==> config.mk <==
export PLATFORM = asap7
export DESIGN_NAME = serial_add_sched
export DESIGN_NICKNAME = d
export VERILOG_FILES = /design/src/rtl/serial_add_sched.sv
export SDC_FILE = /design/constraint.sdc
export NUM_CORES = 1
export LEC_CHECK = 0
export BUFFER_PORTS_ARGS = -buffer_cell BUFx2_ASAP7_75t_R
export CAP_MARGIN = 20
export CORE_MARGIN = 1
export CORE_UTILIZATION = 45
export CORNER = TC
export DETAILED_ROUTE_END_ITERATION = 6
export PLACE_DENSITY = 0.76
export SLEW_MARGIN = 25
export SYNTH_ARGS = -nofsm -noshare
export SYNTH_HDL_FRONTEND = slang
export SYNTH_SLANG_ARGS = --single-unit
==> constraint.sdc <==
# times in ps, capacitances in fF
create_clock -name clk -period 590 [get_ports clk]
set_input_delay 118 -clock clk [delete_from_list [all_inputs] [get_ports clk]]
set_output_delay 118 -clock clk [all_outputs]
set_load 5 [all_outputs]
==> src/rtl/serial_add_sched.sv <==
// serial_add_sched
//   Bit-serial adder shared between two requesters. A single full-adder cell
//   processes one operand bit per clock, LSB first, with the carry kept in a
//   flop. Grants in IDLE alternate between requesters when both are valid.
//
// Ports
//   clk, rst_n                 clock (rising edge), async active-low reset
//   req{0,1}_valid/_ready      operand handshake per requester
//   req{0,1}_a/_b/_cin         operands and carry-in (sampled on acceptance)
//   rsp_valid/rsp_ready        result handshake
//   rsp_sum, rsp_cout, rsp_id  W-bit sum, carry-out, owning requester
//   busy                       high while an operation is in RUN or DONE
module serial_add_sched #(
  parameter int W = 8
) (
  input  logic         clk,
  input  logic         rst_n,
  input  logic         req0_valid,
  output logic         req0_ready,
  input  logic [W-1:0] req0_a,
  input  logic [W-1:0] req0_b,
  input  logic         req0_cin,
  input  logic         req1_valid,
  output logic         req1_ready,
  input  logic [W-1:0] req1_a,
  input  logic [W-1:0] req1_b,
  input  logic         req1_cin,
  output logic         rsp_valid,
  input  logic         rsp_ready,
  output logic [W-1:0] rsp_sum,
  output logic         rsp_cout,
  output logic         rsp_id,
  output logic         busy
);

  localparam int CW = (W > 1) ? $clog2(W) : 1;

  typedef enum logic [1:0] {IDLE, RUN, DONE} state_t;

  state_t        state_q, state_d;
  logic [W-1:0]  a_q, a_d, b_q, b_d;
  logic [W-1:0]  acc_q, acc_d;
  logic [W-1:0]  sum_q, sum_d;
  logic [CW-1:0] cnt_q, cnt_d;
  logic          carry_q, carry_d;
  logic          cout_q, cout_d;
  logic          id_q, id_d;
  logic          last_q, last_d;
  logic          fa_s, fa_c;
  logic          grant0, grant1;

  always_comb begin
    fa_s = a_q[0] ^ b_q[0] ^ carry_q;
    fa_c = (a_q[0] & b_q[0]) | (carry_q & (a_q[0] ^ b_q[0]));

    // On a tie the requester that did not win last time is granted.
    grant0 = req0_valid & (~req1_valid | last_q);
    grant1 = req1_valid & (~req0_valid | ~last_q);

    state_d    = state_q;
    a_d        = a_q;
    b_d        = b_q;
    acc_d      = acc_q;
    sum_d      = sum_q;
    cnt_d      = cnt_q;
    carry_d    = carry_q;
    cout_d     = cout_q;
    id_d       = id_q;
    last_d     = last_q;
    req0_ready = 1'b0;
    req1_ready = 1'b0;

    case (state_q)
      IDLE: begin
        req0_ready = grant0;
        req1_ready = grant1;
        if (grant0) begin
          a_d     = req0_a;
          b_d     = req0_b;
          carry_d = req0_cin;
          id_d    = 1'b0;
          last_d  = 1'b0;
          cnt_d   = '0;
          state_d = RUN;
        end else if (grant1) begin
          a_d     = req1_a;
          b_d     = req1_b;
          carry_d = req1_cin;
          id_d    = 1'b1;
          last_d  = 1'b1;
          cnt_d   = '0;
          state_d = RUN;
        end
      end
      RUN: begin
        a_d        = a_q >> 1;
        b_d        = b_q >> 1;
        // Shift-then-insert keeps the W=1 case free of empty slices.
        acc_d      = acc_q >> 1;
        acc_d[W-1] = fa_s;
        carry_d    = fa_c;
        cnt_d      = cnt_q + 1'b1;
        if (cnt_q == CW'(W - 1)) begin
          sum_d   = acc_d;
          cout_d  = fa_c;
          state_d = DONE;
        end
      end
      DONE: begin
        if (rsp_ready) state_d = IDLE;
      end
      default: state_d = IDLE;
    endcase
  end

  always_ff @(posedge clk or negedge rst_n) begin
    if (!rst_n) begin
      state_q <= IDLE;
      a_q     <= '0;
      b_q     <= '0;
      acc_q   <= '0;
      sum_q   <= '0;
      cnt_q   <= '0;
      carry_q <= 1'b0;
      cout_q  <= 1'b0;
      id_q    <= 1'b0;
      last_q  <= 1'b1;
    end else begin
      state_q <= state_d;
      a_q     <= a_d;
      b_q     <= b_d;
      acc_q   <= acc_d;
      sum_q   <= sum_d;
      cnt_q   <= cnt_d;
      carry_q <= carry_d;
      cout_q  <= cout_d;
      id_q    <= id_d;
      last_q  <= last_d;
    end
  end

  assign rsp_valid = (state_q == DONE);
  assign busy      = (state_q != IDLE);
  assign rsp_sum   = sum_q;
  assign rsp_cout  = cout_q;
  assign rsp_id    = id_q;

endmodule

==> impl_metrics.json <==
{
  "status": "finished clean",
  "track_usage": 0.0702,
  "gp_congestion": 0.540,
  "max_freq_mhz": 2570,
  "clkPwrFrac": 0.127,
  "power_frac_seq": 0.397,
  "yosys.area_share.simple": 0.132,
  "synth_area_um2": 32.0,
  "critPathMaxStageDelay_ps": 57,
  "maxCapViolCount": 0,
  "start_util": 0.472,
  "cts_max_level": 2,
  "area_growth_pct": 21.5,
  "fin_area_um2": 38.9,
  "min_path_type": "register to register",
  "ys_async_sr_fraction": 1.00,
  "min_period_ps": 390,
  "internal_power_uw": 254,
  "ctsResizeCount": 0,
  "layout.nets": 328,
  "cp-endpoint": "req1_ready",
  "synth_fa_ha_area_frac": 0.00637,
  "slew_violations": 0,
  "leakage_nw": 23.4,
  "vias": 2232,
  "path_max_fanout": 18,
  "finalWirelength_um": 581,
  "crit_top_cell": "BUFx2",
  "clk_pin_slew_worst_paths_ps": 37,
  "rsz0062_at_grt": "false",
  "place_inst": 341,
  "drtAntennaViolNets": 0,
  "die_h_um": 10.4,
  "grt_pass1_wl_um": 982,
  "grt_max_degree": 41,
  "io_buffers": 52,
  "cts_max_path_buffers": 2,
  "synth.top_cell.area_share": 0.473,
  "min_period_over_period": 0.661,
  "synthMostInstantiatedCell": "DFFASRHQNx1",
  "overflow": 0,
  "yosys_warnings": 1,
  "grt_pass1_vias": 2140,
  "post_cts.repair.setup_buffers": 0,
  "core_area_um2": 67.8,
  "max-slew-margin-rel": 0.429,
  "dp_hpwl_um": 413,
  "placed_cell_area_um2": 38.0,
  "p_total_uw": 432,
  "synth_comb_area_leader": "compound AO/OA/AOI/OAI gates",
  "p_per_area_mw_per_mm2": 11100,
  "yosysTopAreaCell": "DFFASRHQNx1",
  "worst_r2r_endpoint": "a_q[7]",
  "p_sw_frac": 0.410,
  "crit_path_cell_trace": "BUFx2 -> INVx1 -> OA211x2 -> BUFx2",
  "netlist_top_cells_count": "40 x DFFASRHQNx1, 28 x OA21x2, 25 x AND3x1, 23 x AOI21x1, 20 x INVx1",
  "cp.required_ps": 472,
  "synth_compound_area_frac": 0.312,
  "ios": 53,
  "dieArea_um2": 109,
  "reg2reg_slack_ps": 281,
  "synth_cell_types": 26,
  "drive_gt1_frac": 0.349,
  "ys_ff_latch": 40,
  "tritoncts": "done",
  "die_w_um": 10.4,
  "hold_buffers": 0,
  "ff2ff_path_depth": 5,
  "cp_slowest_cell": "INVx1",
  "critPathLaunch": "req0_valid",
  "finalClockSkew_ps": 5.43,
  "drt_iter0_drc": 68,
  "hold_violations": 0,
  "dr.pass1.iters": 3,
  "drc": 0,
  "numCtsBuffers": 5,
  "clkLatencyLatePin_ps": 54,
  "setup_viol": 0,
  "whs_ps": 58.0,
  "root_buffer": "BUFx2",
  "setup_tns_ps": 0,
  "cp-end-kind": "output pin",
  "synth.avg_cell_area_um2": 0.158,
  "r2r_start": "state_q[1]",
  "start_kind": "input port",
  "rows": 30,
  "ir_worst_vdd_v": 0.00276,
  "worst_slew_pin_slew_ps": 183,
  "synth_area_leaders": "DFFASRHQNx1 47%, AOI221x1 9.6%, OA21x2 8.9%, AOI21x1 8.4%, AND3x1 6.8%",
  "netlist_instances": 203,
  "seq_area_frac_synth": 0.473,
  "instances_no_fill": 349,
  "synth_xor_area_frac": 0,
  "via_per_inst": 6.40,
  "clock-sinks": 40,
  "routedWlPerCell_um": 1.66,
  "p_comb_frac": 0.476,
  "n_fill_cell": 403,
  "p_switching_uw": 177,
  "path_class": "input port to output pin",
  "synthFlopType": "DFFASRHQNx1",
  "antenna-diode-count": 0,
  "worstPathArrival_ps": 272
}
cell usage in the layout, fill, tap and decap left out, drive strengths merged, types with 6 or more instances in the layout:
cell | synthesis | final
TIEHI | 1 | 40
OA21 | 28 | 28
AND3 | 25 | 25
AO21 | 6 | 6
INV | 22 | 22
AOI21 | 23 | 23
AOI221 | 15 | 15
NAND2 | 13 | 13
BUF | 14 | 61
DFFASRHQN | 40 | 40
flip-flops by register name (all words and copies together), names as in the netlist:
register,flops
a_q,8
acc_q,7
b_q,8
carry_q,1
cnt_q,3
last_q,1
rsp_cout,1
rsp_id,1
rsp_sum,8
state_q,2
layout make-up:
type	count	area [um2]	area share
clock buffers	8	0.948	0.0244
inverters	22	0.991	0.0255
multi-input cells	126	14.4	0.371
flip-flops and latches	40	15.2	0.390
well taps	60	1.75	0.0450
tie cells	40	1.75	0.0450
repair buffers	53	3.88	0.0997
layer usage:
metal / GRT usage / wire, um / share of wire
M5: 0.0361 / 43 / 0.074
M4: 0.0303 / 50 / 0.086
M3: 0.127 / 266 / 0.46
M7: 0 / 0 / 0
M6: 0 / 0 / 0
M2: 0.154 / 220 / 0.38
worst min path at each step:
stage / from / endpoint / slack [ps] / cells after the start
after floorplan: acc_q[1] / acc_q[1] / 58 / 1
after global placement: acc_q[1] / acc_q[1] / 60 / 1
after detailed placement: acc_q[1] / acc_q[1] / 60 / 1
after CTS: acc_q[1] / acc_q[1] / 58 / 1
after global routing: acc_q[1] / acc_q[1] / 61 / 1
final: acc_q[1] / acc_q[1] / 58 / 1
kinds of logic (layout without fill, tap and decap cells):
logic type | Yosys count | after routing
buffers and inverters | 36 | 83
adders and majority gates | 1 | 1
other | 1 | 40
and+or+nand+nor | 47 | 47
AOI/OAI and AO/OA | 78 | 78
DFF | 40 | 40
power by group through the flow:
stage                     logic, mW  registers (mW)  clock network (mW)
after floorplan               0.189           0.168                   0
after global routing          0.217           0.173              0.0574
after global placement        0.204           0.173                   0
after detailed placement      0.207           0.174                   0
final                         0.206           0.171              0.0549
after CTS                     0.207           0.171              0.0552
through the flow:
step                      utilization  setup slack, ps
final                           0.574              200
after detailed placement        0.560              200
after CTS                       0.574              199
after global placement          0.560              201
after floorplan                     -              253
after global routing            0.574              193
worst max-delay path: cells and delay by family:
kind                   cells  cell delay, ps
AOI/OAI and AO/OA          1              46
buffers and inverters      3             107
(Power assumes the default switching activity.)
